**config.mk**
```make
export PLATFORM = asap7
export DESIGN_NAME = jtag_tap_responder_flat
export DESIGN_NICKNAME = d
export VERILOG_FILES = /design/src/rtl/jtag_tap_responder_if.sv /design/src/rtl/jtag_tap_responder.sv /design/src/flat_wrapper.sv
export SDC_FILE = /design/constraint.sdc
export NUM_CORES = 1
export LEC_CHECK = 0
export ABC_AREA = 1
export BUFFER_PORTS_ARGS = -buffer_cell BUFx2_ASAP7_75t_R
export CAP_MARGIN = 15
export CORE_MARGIN = 2.5
export CORE_UTILIZATION = 55
export CORNER = BC
export DETAILED_ROUTE_END_ITERATION = 6
export PLACE_DENSITY = 0.81
export SLEW_MARGIN = 10
export SYNTH_ARGS = -nofsm -noshare
export SYNTH_HDL_FRONTEND = slang
export SYNTH_SLANG_ARGS = --single-unit
export TNS_END_PERCENT = 50
```
**constraint.sdc**
```tcl
# times in ps, capacitances in fF
create_clock -name clk -period 280 [get_ports clk]
set_clock_uncertainty 20 [all_clocks]
set_input_delay 14 -clock clk [delete_from_list [all_inputs] [get_ports clk]]
set_output_delay 14 -clock clk [all_outputs]
set_load 1 [all_outputs]
```
**src/rtl/jtag_tap_responder_if.sv**
```systemverilog
// Pin-side and client-side signals of the JTAG TAP responder.
// slave is the TAP's view; master is the host/client view.
interface jtag_tap_responder_if #(
  parameter int IR_W = 6,
  parameter int DR_W = 41
);
  logic            tck;
  logic            tms;
  logic            tdi;
  logic            tdo;
  logic            tdo_en;
  logic [3:0]      tap_state;
  logic [IR_W-1:0] ir_out;
  logic [DR_W-1:0] user_cap_data;
  logic            user_cap;
  logic            user_upd;
  logic [DR_W-1:0] user_upd_data;

  modport master (
    output tck, tms, tdi, user_cap_data,
    input  tdo, tdo_en, tap_state, ir_out, user_cap, user_upd, user_upd_data
  );

  modport slave (
    input  tck, tms, tdi, user_cap_data,
    output tdo, tdo_en, tap_state, ir_out, user_cap, user_upd, user_upd_data
  );
endinterface

```
**src/rtl/jtag_tap_responder.sv**
```systemverilog
// IEEE 1149.1 TAP responder, oversampled in the clk domain (IDCODE, BYPASS, USER DR).
// Optional JTAG_TAP_TRST_EN adds a synchronized active-low trst_n input.
module jtag_tap_responder #(
  parameter int              IR_W       = 6,
  parameter int              DR_W       = 41,
  parameter logic [31:0]     IDCODE_VAL = 32'h1BEEF001,
  parameter logic [IR_W-1:0] IR_IDCODE  = 6'h01,
  parameter logic [IR_W-1:0] IR_USER    = 6'h11
) (
  input  logic clk,
  input  logic rst,
`ifdef JTAG_TAP_TRST_EN
  input  logic trst_n,
`endif
  jtag_tap_responder_if.slave bus
);

  localparam logic [3:0] TLR   = 4'hF;
  localparam logic [3:0] RTI   = 4'hC;
  localparam logic [3:0] SELDR = 4'h7;
  localparam logic [3:0] CAPDR = 4'h6;
  localparam logic [3:0] SHDR  = 4'h2;
  localparam logic [3:0] EX1DR = 4'h1;
  localparam logic [3:0] PSDR  = 4'h3;
  localparam logic [3:0] EX2DR = 4'h0;
  localparam logic [3:0] UPDR  = 4'h5;
  localparam logic [3:0] SELIR = 4'h4;
  localparam logic [3:0] CAPIR = 4'hE;
  localparam logic [3:0] SHIR  = 4'hA;
  localparam logic [3:0] EX1IR = 4'h9;
  localparam logic [3:0] PSIR  = 4'hB;
  localparam logic [3:0] EX2IR = 4'h8;
  localparam logic [3:0] UPIR  = 4'hD;

  function automatic logic [3:0] tap_next(input logic [3:0] s, input logic m);
    case (s)
      TLR:     tap_next = m ? TLR   : RTI;
      RTI:     tap_next = m ? SELDR : RTI;
      SELDR:   tap_next = m ? SELIR : CAPDR;
      CAPDR:   tap_next = m ? EX1DR : SHDR;
      SHDR:    tap_next = m ? EX1DR : SHDR;
      EX1DR:   tap_next = m ? UPDR  : PSDR;
      PSDR:    tap_next = m ? EX2DR : PSDR;
      EX2DR:   tap_next = m ? UPDR  : SHDR;
      UPDR:    tap_next = m ? SELDR : RTI;
      SELIR:   tap_next = m ? TLR   : CAPIR;
      CAPIR:   tap_next = m ? EX1IR : SHIR;
      SHIR:    tap_next = m ? EX1IR : SHIR;
      EX1IR:   tap_next = m ? UPIR  : PSIR;
      PSIR:    tap_next = m ? EX2IR : PSIR;
      EX2IR:   tap_next = m ? UPIR  : SHIR;
      UPIR:    tap_next = m ? SELDR : RTI;
      default: tap_next = TLR;
    endcase
  endfunction

  // Stage p0/p1: pin synchronizers; p2 holds the previous tck for edge detection
  logic tck_p0, tck_p1, tck_p2;
  logic tms_p0, tms_p1;
  logic tdi_p0, tdi_p1;

  always_ff @(posedge clk) begin
    tck_p0 <= bus.tck;
    tck_p1 <= tck_p0;
    tck_p2 <= tck_p1;
    tms_p0 <= bus.tms;
    tms_p1 <= tms_p0;
    tdi_p0 <= bus.tdi;
    tdi_p1 <= tdi_p0;
  end

  logic rise, fall, trst_act;
  assign rise = tck_p1 & ~tck_p2;
  assign fall = ~tck_p1 & tck_p2;

`ifdef JTAG_TAP_TRST_EN
  logic trst_p0, trst_p1;
  always_ff @(posedge clk) begin
    trst_p0 <= trst_n;
    trst_p1 <= trst_p0;
  end
  assign trst_act = ~trst_p1;
`else
  assign trst_act = 1'b0;
`endif

  logic [3:0]      state_q, state_nxt;
  logic [IR_W-1:0] ir_q, ir_sr;
  logic [DR_W-1:0] dr_sr, upd_data_q;
  logic            byp_q, tdo_q, cap_q, upd_q;
  logic            sel_user, sel_idcode, sel_byp, in_shift;

  assign state_nxt  = tap_next(state_q, tms_p1);
  assign sel_user   = (ir_q == IR_USER);
  assign sel_idcode = (ir_q == IR_IDCODE);
  assign sel_byp    = ~sel_user & ~sel_idcode;
  assign in_shift   = (state_q == SHDR) || (state_q == SHIR);

  // Stage p2 -> state: TAP control, instruction and update handshake
  always_ff @(posedge clk) begin
    if (rst) begin
      state_q    <= TLR;
      ir_q       <= IR_IDCODE;
      tdo_q      <= 1'b0;
      cap_q      <= 1'b0;
      upd_q      <= 1'b0;
      upd_data_q <= '0;
    end else begin
      cap_q <= 1'b0;
      upd_q <= 1'b0;
      if (trst_act) begin
        state_q <= TLR;
        ir_q    <= IR_IDCODE;
        tdo_q   <= 1'b0;
      end else begin
        if (rise) begin
          state_q <= state_nxt;
          if (state_q == CAPDR && sel_user) cap_q <= 1'b1;
          if (state_nxt == TLR)       ir_q <= IR_IDCODE;
          else if (state_nxt == UPIR) ir_q <= ir_sr;
          if (state_nxt == UPDR && sel_user) begin
            upd_q      <= 1'b1;
            upd_data_q <= dr_sr;
          end
        end
        if (!in_shift)
          tdo_q <= 1'b0;
        else if (fall)
          tdo_q <= (state_q == SHIR) ? ir_sr[0] : (sel_byp ? byp_q : dr_sr[0]);
      end
    end
  end

  // Shift registers are reloaded on every capture, so rst leaves them alone
  always_ff @(posedge clk) begin
    if (trst_act) begin
      ir_sr <= '0;
      dr_sr <= '0;
      byp_q <= 1'b0;
    end else if (rise) begin
      case (state_q)
        CAPIR: ir_sr <= {{(IR_W-2){1'b0}}, 2'b01};
        SHIR:  ir_sr <= {tdi_p1, ir_sr[IR_W-1:1]};
        CAPDR: begin
          byp_q <= 1'b0;
          if (sel_idcode)    dr_sr <= DR_W'(IDCODE_VAL);
          else if (sel_user) dr_sr <= bus.user_cap_data;
        end
        SHDR: begin
          if (sel_byp)         byp_q <= tdi_p1;
          else if (sel_idcode) dr_sr <= {{(DR_W-32){1'b0}}, tdi_p1, dr_sr[31:1]};
          else                 dr_sr <= {tdi_p1, dr_sr[DR_W-1:1]};
        end
        default: ;
      endcase
    end
  end

  assign bus.tdo           = tdo_q;
  assign bus.tdo_en        = in_shift;
  assign bus.tap_state     = state_q;
  assign bus.ir_out        = ir_q;
  assign bus.user_cap      = cap_q;
  assign bus.user_upd      = upd_q;
  assign bus.user_upd_data = upd_data_q;

endmodule
```
**src/flat_wrapper.sv**
```systemverilog
// flat-port wrapper written by rule: the top's interface ports become plain ports
module jtag_tap_responder_flat 
#(
  parameter int              IR_W       = 6,
  parameter int              DR_W       = 41,
  parameter logic [31:0]     IDCODE_VAL = 32'h1BEEF001,
  parameter logic [IR_W-1:0] IR_IDCODE  = 6'h01,
  parameter logic [IR_W-1:0] IR_USER    = 6'h11
)
  (clk, rst, bus_tck, bus_tms, bus_tdi, bus_user_cap_data, bus_tdo, bus_tdo_en, bus_tap_state, bus_ir_out, bus_user_cap, bus_user_upd, bus_user_upd_data);
  jtag_tap_responder_if #(.IR_W(IR_W), .DR_W(DR_W)) bus_i ();
  input  logic clk;
  input  logic rst;
  input wire logic [$bits(bus_i.tck)-1:0] bus_tck;
  input wire logic [$bits(bus_i.tms)-1:0] bus_tms;
  input wire logic [$bits(bus_i.tdi)-1:0] bus_tdi;
  input wire logic [$bits(bus_i.user_cap_data)-1:0] bus_user_cap_data;
  output wire logic [$bits(bus_i.tdo)-1:0] bus_tdo;
  output wire logic [$bits(bus_i.tdo_en)-1:0] bus_tdo_en;
  output wire logic [$bits(bus_i.tap_state)-1:0] bus_tap_state;
  output wire logic [$bits(bus_i.ir_out)-1:0] bus_ir_out;
  output wire logic [$bits(bus_i.user_cap)-1:0] bus_user_cap;
  output wire logic [$bits(bus_i.user_upd)-1:0] bus_user_upd;
  output wire logic [$bits(bus_i.user_upd_data)-1:0] bus_user_upd_data;
  assign bus_i.tck = bus_tck;
  assign bus_i.tms = bus_tms;
  assign bus_i.tdi = bus_tdi;
  assign bus_i.user_cap_data = bus_user_cap_data;
  assign bus_tdo = bus_i.tdo;
  assign bus_tdo_en = bus_i.tdo_en;
  assign bus_tap_state = bus_i.tap_state;
  assign bus_ir_out = bus_i.ir_out;
  assign bus_user_cap = bus_i.user_cap;
  assign bus_user_upd = bus_i.user_upd;
  assign bus_user_upd_data = bus_i.user_upd_data;
  jtag_tap_responder #(.IR_W(IR_W), .DR_W(DR_W), .IDCODE_VAL(IDCODE_VAL), .IR_IDCODE(IR_IDCODE), .IR_USER(IR_USER)) u_core (.clk(clk), .rst(rst), .bus(bus_i));
endmodule
```
Word-level counts from Yosys, hierarchy flattened
Index checks and enable logic that the tools add are counted.
Cells by class
  bitwise logic cells: 9
  equal/unequal tests: 23
  divide/modulo/power cells: 0
  $lt $le $gt $ge: 0
  reductions and logical operators: 17
  shifts and indexed selects: 0
  multiply operators: 0
  add/subtract/negate cells: 0
  multiplexer cells: 27
Operators by type and width (count)
  $mux W41: 4
  $pmux W41 S2: 1
  $pmux W4 S12: 1
  $eq A4 B4 Y1 const B: 10
  $eq A4 B3 Y1 const B: 5
  $mux W2: 6
  $mux W3: 4
  $mux W6: 2
  $pmux W6 S2: 1
  $eq A4 B2 Y1 const B: 2
  $reduce_or A2 Y1: 4
  $eq A6 B1 Y1 const B: 1
  $eq A6 B5 Y1 const B: 1
  $mux W1: 6
  $not A1 Y1: 6
  $reduce_and A2 Y1: 3
  $reduce_bool A2 Y1: 3
  $eq A4 B1 Y1 const B: 1
  $logic_not A4 Y1: 1
  $mux W4: 1
  $reduce_and A4 Y1: 1
  $and A1 B1 Y1: 3
  $ne A3 B1 Y1 const B: 1
  $reduce_and A3 Y1: 1
  other kinds (6): 7
Word-level totals
  RAM bits: 0
  output and inout port bits: 55
  memories kept: 0
  bits of input ports: 46
  register bits after elaboration: 109
  bits in latches: 0
  memory bits (read-only): 0

Longest topological paths before layout
Gate-level depths: netlist of the first run.
  depth after elaboration: 6
  gate-level depth with buffers: 12
  mapped depth without buffers: 10

Least setup slack after synthesis of the first run
OpenSTA, ideal clock, no wires.
  kind: register to register
  start: register u_core.state_q[2] (netlist: u_core.bus.tap_state[2])
  end: register u_core.upd_data_q[26] (netlist: u_core.bus.user_upd_data[26])
  setup slack: 34.8 ps
  arrival: 209.9 ps
  buffers on the path: 2
  stages on the path, launching flop included: 11
  clock period less this slack: 245.2 ps
  required time: 244.7 ps
  setup time: 15.3 ps
  path through: DFFHQNx1 -> INVx3 -> NAND2x2 -> OA21x2 -> AND2x4 -> NOR2x2 -> NAND2x2 -> BUFx6f -> BUFx6f -> NOR3x1 -> NOR2x1
On the way
  cells in the longest elaborated chain, start to end: 6
Ends and longest elaborated chain
  start, declared: RTL line jtag_tap_responder.sv:87  | logic [3:0] state_q, state_nxt;
  start signal, assigned: RTL line jtag_tap_responder.sv:117  | state_q <= state_nxt;
  $eq A4 B4 Y1, or another cell as far along: RTL line jtag_tap_responder.sv:36  | case (s)
  $reduce_or A3 Y1 (no source line) / $reduce_or A2 Y1 (equally long branches)
  $pmux W4 S12 *: RTL line jtag_tap_responder.sv:36
  $eq A4 B3 Y1 *: RTL line jtag_tap_responder.sv:121  | if (state_nxt == UPDR && sel_user) begin
  $logic_and A1 B1 Y1 *: RTL line jtag_tap_responder.sv:121
  $reduce_and A2 Y1 (no source line) *
  end signal, assigned: RTL line jtag_tap_responder.sv:123  | upd_data_q <= dr_sr;
  end, declared: RTL line jtag_tap_responder.sv:89  | logic [DR_W-1:0] dr_sr, upd_data_q;
Every way passes the cells marked *; elsewhere a longest branch is shown, timed or not.
A chain may end at the register's enable or synchronous reset.

Worst setup path after layout of the first run
  start: register u_core.state_q[3] (netlist: u_core.bus.tap_state[3])
  end: register u_core.upd_data_q[31] (netlist: u_core.bus.user_upd_data[31])
Same word-level chain as after synthesis.

==> results of run 1 <==
==> synthesized netlist by cell type <==
master	n	area share, %
AND2x4	1	0.18
AND3x1	10	1.1
AND2x2	5	0.53
NAND2x1	70	7.4
INVx2	2	0.14
OA21x2	13	1.6
NOR2x1	74	7.8
OR4x1	2	0.25
NAND2x2	5	0.88
DFFHQNx1	109	38
AO22x1	8	1.3
NOR2x2	3	0.53
NOR3x1	42	8.1
OAI21x1	48	6.8
AO32x1	8	1.1
BUFx4f	1	0.14
OR2x2	2	0.21
NAND3x1	2	0.39
OA22x2	3	0.53
INVx1	121	6.4
AOI21x1	11	1.6
AOI221x1	9	2.2
BUFx2	16	1.4
AO21x1	44	4.7
BUFx12f	3	0.95
BUFx3	14	1.5
OAI22x1	14	2.5
INVx3	2	0.18
INVx4	1	0.11
BUFx6f	7	1.2
==> where the power goes <==
group | internal, mW | switching [mW] | leakage (nW)
clock network | 0.151 | 0.186 | 1.40
logic | 0.111 | 0.125 | 45.2
registers | 0.620 | 0.0165 | 17.4
==> metal layers <==
| layer | track usage [%] | vias up |
|---|---|---|
| M7 | 0 | - |
| M6 | 0 | 0 |
| M5 | 2.43 | 0 |
| M4 | 2.65 | 77 |
| M3 | 15.8 | 300 |
| M2 | 13.9 | 3202 |
| M1 | - | 2585 |
==> sequential cells by signal, indices dropped and copies added (netlist names) <==
signal / cells
u_core.bus.user_upd: 1
u_core.tdi_p1: 1
u_core.tck_p0: 1
u_core.bus.tap_state: 4
u_core.ir_sr: 6
u_core.tms_p1: 1
u_core.tms_p0: 1
u_core.bus.user_cap: 1
u_core.bus.user_upd_data: 41
u_core.bus.ir_out: 6
u_core.tck_p1: 1
u_core.byp_q: 1
u_core.dr_sr: 41
u_core.tck_p2: 1
u_core.tdi_p0: 1
u_core.bus.tdo: 1
==> cells by family after synthesis <==
| group | share of synthesized area (%) |
|---|---|
| buffers and inverters | 12.0 |
| flip-flops | 38.4 |
| AND/OR/NAND/NOR | 27.4 |
| AO/OA/AOI/OAI | 22.2 |
==> path summary, 6_finish.rpt <==
| kind | end | slack [ps] | cells past startpoint |
|---|---|---|---|
| hold reg to reg | u_core.tdi_p1 | 9 | 1 |
| setup reg to reg | u_core.bus.user_upd_data[31] | 6 | 11 |
| setup / recovery | u_core.bus.user_upd_data[31] | 6 | 11 |
| hold / removal | u_core.dr_sr[18] | 3 | 7 |
==> layout by cell type (no fill, tap or decap), types with 8 or more instances in the layout <==
cell type	count
AND3x1	10
AO21x1	44
AO22x1	8
AO32x1	8
AOI21x1	11
AOI221x1	9
BUFx2	270
BUFx3	14
BUFx4	9
DFFHQNx1	104
INVx1	120
NAND2x1	70
NOR2x1	74
NOR3x1	42
OA21x2	13
OAI21x1	48
OAI22x1	14
==> critical path, cell delays in order, from the launching register on <==
cell	delay [ps]
DFFHQNx2	53
BUFx3	19
BUFx6f	15
AOI21x1	9
INVx1	10
OR2x2	18
INVx1	8
OAI21x1	20
BUFx3	40
OAI21x1	19
NAND2x1	9
NOR2x1	9
==> repair_timing <==
| item | 4_1_cts | 5_1_grt |
|---|---|---|
| hold buffers | 166 | 2 |
| setup buffers | 0 | 9 |
| gates resized for setup | 0 | 12 |
| hold endpoints to repair | 52 | 2 |
| setup endpoints to repair | 0 | 35 |
==> through the flow <==
stage | TNS [ps] | instances
after global routing | -1.09 | 1004
final | 0 | 1004
after CTS | 0 | 992
after detailed placement | 0 | 812
after floorplan | 0 | 650
after global placement | 0 | 812
==> cell type report <==
type	count	area share, %
Timing Repair Buffer	293	21.6
Sequential cell	109	30.2
Tap cell	88	2.43
Clock buffer	14	1.64
Inverter	126	5.37
Multi-Input combinational cell	374	38.8
==> out/results.ini, run 1 <==
[clock_network]
htree_levels = 3
clk_latency_ps = 50
cts_num_sinks = 109
cts_root_buf = BUFx4
clk_path_buf_depth = 2
clk_pin_slew_ps = 23
numCtsBuffers = 9
tritoncts = done

[sta]
worst_hold_slack_ps = 2.63
layout_min_cycle_time_ps = 274
slew-limit-headroom_pct = 73.2
tightest_slew_ps = 85.7
setup_viol = 0
hold_viol = 0
layout_setup_ws_ps = 6.32
fmax_mhz = 3650
final_max_slew_viol_count = 0
period_share_pct = 97.7

[floorplanning]
io_pins = 101
die_width_um = 17.3
die_area_sq_um = 298
start_util_pct = 57.1
coreArea_sq_um = 145
die_height_um = 17.3
placementRows = 44

[layout]
fin_area_sq_um = 106
fin_nets = 959
diodes = 0
fin_util_pct = 72.8
multi_input_area_sq_um = 41.0
drive_gt1_share_pct = 38.2
seq_area_sq_um = 31.9
fillers = 680
syn2layout_area_growth_pct = 27.6

[global_route]
grt_pass1_vias = 5989
overflow = 0
grt_max_degree = 62
grt_use_total_pct = 7.22
grt_pass1_wl_um = 2860

[hold_path]
min_from = bus_user_cap_data[18]
hold_path_class = input port to flip-flop

[power]
ir_worst_vdd_v = 0.00408
p_leak_nw = 64.0
power_density_nw_per_um2 = 11500
p_total_mw = 1.21

[placed_design]
hpwl_um = 1220
dp_worst_setup_slack_ps = 13.7
dpl-instance-area_sq_um = 90.2
gp_congestion = 0.550
portBuffers = 100

[routing]
antenna_left = 0
wl_m3_um = 956
via_count = 6164
routed_wl_um = 1830
drc = 0
firstDrtPassIters = 4
avgRoutedWirePerCell_um = 1.82
routed.top_layer = M5
wl_m2_um = 628
dr_wl_m4_um = 163
drtIter0Drc = 93
routed_via_density = 6.14

[run_status]
status = completed

[run]
maxCapViolCount = 0

[logic_synthesis]
syn_area_per_cell_sq_um = 0.127
netlist_area_sq_um = 82.8
synthCells = 650
synth_seq_area_share_pct = 38.4
synth_fp_nets = 696
ys_types = 30
ys_seq_elements = 109
yosysWarningCount = 1

[setup_path]
crit_type = flip-flop to flip-flop
startpoint_type = flip-flop
crit_path_start = u_core.bus.tap_state[3]
r2r-start = u_core.bus.tap_state[3]
crit_fanout = 23
end_kind = flip-flop
cp.required_ps = 301
worst_ep_arrival_time_ps = 295

Note: power is estimated with default switching activity, not from simulation.
==> run 2, diff against run 1 <==
--- a/config.mk
+++ b/config.mk
@@ -5,15 +5,16 @@
 export SDC_FILE = /design/constraint.sdc
 export NUM_CORES = 1
 export LEC_CHECK = 0
-export ABC_AREA = 1
+export ABC_AREA = 0
 export BUFFER_PORTS_ARGS = -buffer_cell BUFx2_ASAP7_75t_R
 export CAP_MARGIN = 15
 export CORE_MARGIN = 2.5
 export CORE_UTILIZATION = 55
 export CORNER = BC
 export DETAILED_ROUTE_END_ITERATION = 6
-export PLACE_DENSITY = 0.81
-export SLEW_MARGIN = 10
+export PLACE_DENSITY = 0.82
+export SETUP_SLACK_MARGIN = 15.0
+export SLEW_MARGIN = 0
 export SYNTH_ARGS = -nofsm -noshare
 export SYNTH_HDL_FRONTEND = slang
 export SYNTH_SLANG_ARGS = --single-unit
==> out/results.ini, run 2 <==
[global_route]
grt_pass1_vias = 5119
grt_use_total_pct = 7.07
grt.m4_usage_pct = 2.66
use_m2_pct = 14.5
gr-max-usage-layer = M3
m3_usage_pct = 14.6
grt_pass1_wl_um = 2490
grt_max_degree = 57
overflow = 0

[logic_synthesis]
synthTopCellsByCount = DFFHQNx1 (109), INVx1 (99), NAND2x1 (57)
synth_top_area_share_pct = 46.2
synthCells = 525
synth-compound-area-share_pct = 24.7
ys_types = 26
synth_adder_area_share_pct = 0
synth_area_leaders = DFFHQNx1 (46%), OA211x2 (7.6%), NAND2x1 (7.2%)
async_flop_share_pct = 0
synth_most_common_cell = DFFHQNx1
synth_comb_area_leader = compound AO/OA/AOI/OAI gates
synth_area_leader_cell = DFFHQNx1
synth-xor-area-share_pct = 0
yosys.area_share.simple_pct = 17.7
synth_seq_area_share_pct = 46.2
syn_area_per_cell_sq_um = 0.131
synth_fp_nets = 571
ys.flop_type = DFFHQNx1
ys_seq_elements = 109
yosysWarningCount = 1
netlist_area_sq_um = 68.8

[sta]
period_share_pct = 93.3
setup_viol = 0
rsz0062_at_grt = no
finalSetupTns_ps = 0
worst_hold_slack_ps = 4.26
slew-limit-headroom_pct = 67.1
hold_viol = 0
fmax_mhz = 3830
layout_min_cycle_time_ps = 261
final_max_slew_viol_count = 0
tightest_slew_ps = 105

[layout]
final_common_cell = BUFx2
syn2layout_area_growth_pct = 30.3
drive_gt1_share_pct = 46.6
fin_nets = 814
seq_area_sq_um = 31.8
diodes = 0
multi_input_area_sq_um = 29.2
fillers = 542
final_cell_mix = BUFx2 (258), DFFHQNx1 (109), INVx1 (99), NAND2x1 (57), OA211x2 (45)

[floorplanning]
die_height_um = 16.2
die_width_um = 16.2
die_area_sq_um = 262
io_pins = 101
coreArea_sq_um = 120
placementRows = 40
start_util_pct = 57.3

[setup_path]
crit_fanout = 43
startpoint_type = flip-flop
cp.required_ps = 309
crit_path_start = u_core.bus.tap_state[3]
crit_type = flip-flop to flip-flop
r2r-start = u_core.bus.tap_state[3]
end_kind = flip-flop
worst_ep_arrival_time_ps = 290

[clock_network]
postCtsSetupRepairBufs = 0
htree_levels = 3
clk_pin_slew_ps = 22
cts_resized = 0
numCtsBuffers = 9
postCtsHoldBufs = 140
tritoncts = done
cts_root_buf = BUFx4
clk_latency_ps = 50
clk_path_buf_depth = 2
cts_num_sinks = 109

[power]
p_sw_mw = 0.255
power_density_nw_per_um2 = 12000
seqPwrFrac_pct = 57.4
ir_worst_vdd_v = 0.00765
p_leak_nw = 59.4
p_int_mw = 0.821
combPwrFrac_pct = 11.0
p_sw_share_pct = 23.7
clockPowerShare_pct = 31.6

[routing]
avgRoutedWirePerCell_um = 1.86
drtIter0Drc = 124
via_count = 5647
antenna_left = 0
routed_wl_um = 1590
drc = 0
firstDrtPassIters = 4
routed_via_density = 6.62

[hold_path]
hold_path_class = input port to flip-flop
min_from = bus_user_cap_data[40]

[placed_design]
portBuffers = 100
gp_congestion = 0.528
hpwl_um = 1060

[run_status]
status = completed

[run]
maxCapViolCount = 0

==> run 2: logic make-up after synthesis <==
logic type,after synthesis
flops,109
compound gates,144
buf+inv,140
simple gates,132
==> run 2: worst max-delay path, stage by stage (launching register included) <==
cell	delay [ps]
DFFHQNx1	69
NAND2x2	12
OR4x1	35
OR2x2	55
AO221x1	35
BUFx2	14
OA21x2	11
==> run 2: path summary, 6_finish.rpt <==
check        depth (start not counted)          endpoint  slack [ps]
min                                  6  u_core.dr_sr[40]           4
max reg2reg                          6  u_core.dr_sr[26]          19
min reg2reg                          1     u_core.tdi_p1           9
max                                  6  u_core.dr_sr[26]          19
==> run 2: routing by layer <==
layer / part of all wire (%) / vias to the layer above / routed length, um
M7: 0 / - / 0
M6: 0 / 0 / 0
M5: 5.2 / 0 / 82
M4: 12 / 82 / 196
M3: 49 / 441 / 775
M2: 34 / 2871 / 532
M1: - / 2253 / -
==> run 2: metrics by stage <==
step	setup slack, ps	std cells	instance area [sq um]	total power [mW]	utilization, %
floorplan	70.7	525	68.8	0.694	-
global placement	39.2	680	76.4	0.715	63.6
detailed placement	34.6	680	76.4	0.716	63.6
CTS	26.2	836	88.4	1.07	73.6
global route	15.0	853	89.6	1.10	74.6
finish	18.7	853	89.6	1.08	74.6
==> run 2: layout make-up <==
cell class                 instances  share of cell area, %
clock buffer                      14                   1.89
inverter                         106                   5.32
tap                               80                   2.60
timing repair buffer             266                   22.0
clock inverter                     2                  0.163
multi-input combinational        276                   32.6
sequential                       109                   35.5
==> run 2: power groups by stage <==
stage	Combinational (mW)	Sequential [mW]	Clock, mW
after floorplan	0.0556	0.639	0
after global placement	0.0731	0.642	0
after detailed placement	0.0739	0.642	0
after CTS	0.112	0.618	0.342
after global routing	0.124	0.619	0.359
final	0.118	0.618	0.340
==> run 3, diff against run 2 <==
--- a/config.mk
+++ b/config.mk
@@ -12,7 +12,7 @@
 export CORE_UTILIZATION = 55
 export CORNER = BC
 export DETAILED_ROUTE_END_ITERATION = 6
-export PLACE_DENSITY = 0.82
+export PLACE_DENSITY = 0.8
 export SETUP_SLACK_MARGIN = 15.0
 export SLEW_MARGIN = 0
 export SYNTH_ARGS = -nofsm -noshare
==> out/results.ini, run 3 (synthesis results as in run 2) <==
[floorplanning]
start_util_pct = 57.3
die_height_um = 16.2
die_width_um = 16.2
placementRows = 40
io_pins = 101
coreArea_sq_um = 120
die_area_sq_um = 262

[routing]
routed_wl_um = 1600
wl_m2_um = 550
dr_wl_m4_um = 160
avgRoutedWirePerCell_um = 1.87
wl_m3_um = 807
firstDrtPassIters = 4
routed.top_layer = M5
drc = 0
via_count = 5561
antenna_left = 0
drtIter0Drc = 181
routed_via_density = 6.51

[layout]
syn2layout_area_growth_pct = 31.2
fillers = 580
diodes = 0
final_common_cell = BUFx2
fin_nets = 815
final_cell_mix = BUFx2 (257), DFFHQNx1 (109), INVx1 (99), NAND2x1 (57), OA211x2 (45)
fin_area_sq_um = 90.3
drive_gt1_share_pct = 46.6

[global_route]
grt_use_total_pct = 7.15
grt_pass1_wl_um = 2480
grt_max_degree = 57
overflow = 0
grt_pass1_vias = 5089

[power]
p_leak_nw = 60.2
power_density_nw_per_um2 = 12800
ir_worst_vdd_v = 0.0130
combPwrFrac_pct = 10.3
p_int_mw = 0.889
seqPwrFrac_pct = 53.5
p_sw_share_pct = 23.1
p_sw_mw = 0.266
clockPowerShare_pct = 36.3

[clock_network]
htree_levels = 3
tritoncts = done
cts_num_sinks = 109
clk_latency_ps = 51
numCtsBuffers = 9
clk_pin_slew_ps = 23
clk_path_buf_depth = 2
cts_root_buf = BUFx4

[sta]
tightest_slew_ps = 123
final_max_slew_viol_count = 0
worst_hold_slack_ps = 2.85
finalSetupTns_ps = 0
period_share_pct = 89.9
hold_viol = 0
slew-limit-headroom_pct = 61.5
fmax_mhz = 3970
rsz0062_at_grt = no
layout_min_cycle_time_ps = 252
setup_viol = 0

[placed_design]
hpwl_um = 1050
portBuffers = 100
gp_congestion = 0.522
dpl-instance-area_sq_um = 76.4

[run]
maxCapViolCount = 0

[run_status]
status = completed

[hold_path]
hold_path_class = input port to flip-flop

[setup_path]
startpoint_type = flip-flop
worst_ep_arrival_time_ps = 283
crit_fanout = 43
end_kind = flip-flop
cp.required_ps = 311
crit_type = flip-flop to flip-flop

[run 3: layer usage]
layer | vias to the layer above | track usage, %
M3 | 332 | 15.1
M5 | 0 | 2.61
M7 | - | 0
M2 | 2906 | 14.4
M4 | 68 | 2.59
M6 | 0 | 0
M1 | 2255 | -
[run 3: path summary, 6_finish.rpt]
check	startpoint	endpoint	slack [ps]	depth (start not counted)
min reg2reg	u_core.tms_p0	u_core.tms_p1	9	1
max	u_core.bus.tap_state[3]	u_core.dr_sr[30]	28	6
max reg2reg	u_core.bus.tap_state[3]	u_core.dr_sr[30]	28	6
min	bus_user_cap_data[40]	u_core.dr_sr[40]	3	6
[run 3: layout make-up]
| class | count | area, sq um | area share, % |
|---|---|---|---|
| sequential | 109 | 31.8 | 35.2 |
| multi-input combinational | 276 | 29.2 | 32.4 |
| timing repair buffer | 267 | 19.7 | 21.8 |
| inverter | 106 | 4.77 | 5.28 |
| tap | 80 | 2.33 | 2.58 |
| clock buffer | 14 | 2.26 | 2.50 |
| clock inverter | 2 | 0.175 | 0.194 |
[run 3: power groups by stage]
stage          Clock [mW]  Combinational (mW)  Sequential, mW
2_1_floorplan           0              0.0556           0.639
3_3_place_gp            0              0.0735           0.642
3_5_place_dp            0              0.0741           0.642
4_1_cts             0.421               0.112           0.618
5_1_grt             0.435               0.124           0.619
6_report            0.419               0.119           0.618
[run 3: metrics by stage]
step                cells  worst slack, ps  power, mW  util (%)
floorplan             525             70.7      0.694         -
global placement      681             39.2      0.715      63.6
detailed placement    681             34.4      0.716      63.6
CTS                   837             27.2       1.15      74.1
global route          854             23.5       1.18      75.2
finish                854             28.1       1.16      75.2
[run 3: worst max-delay path, stage by stage (launching register included)]
cell and delay [ps]:
DFFHQNx1 69, NAND2x2 11, OR4x1 34, OR2x4 41
AO221x1 33, BUFx2 14, OA21x2 11
[run 3: what timing repair did]
action / in CTS / in global routing
hold buffers: 140 / 17
resized for setup: 0 / 1
endpoints found under the hold margin: 48 / 14
endpoints found under the setup margin: 0 / 3
setup buffers: 0 / 0
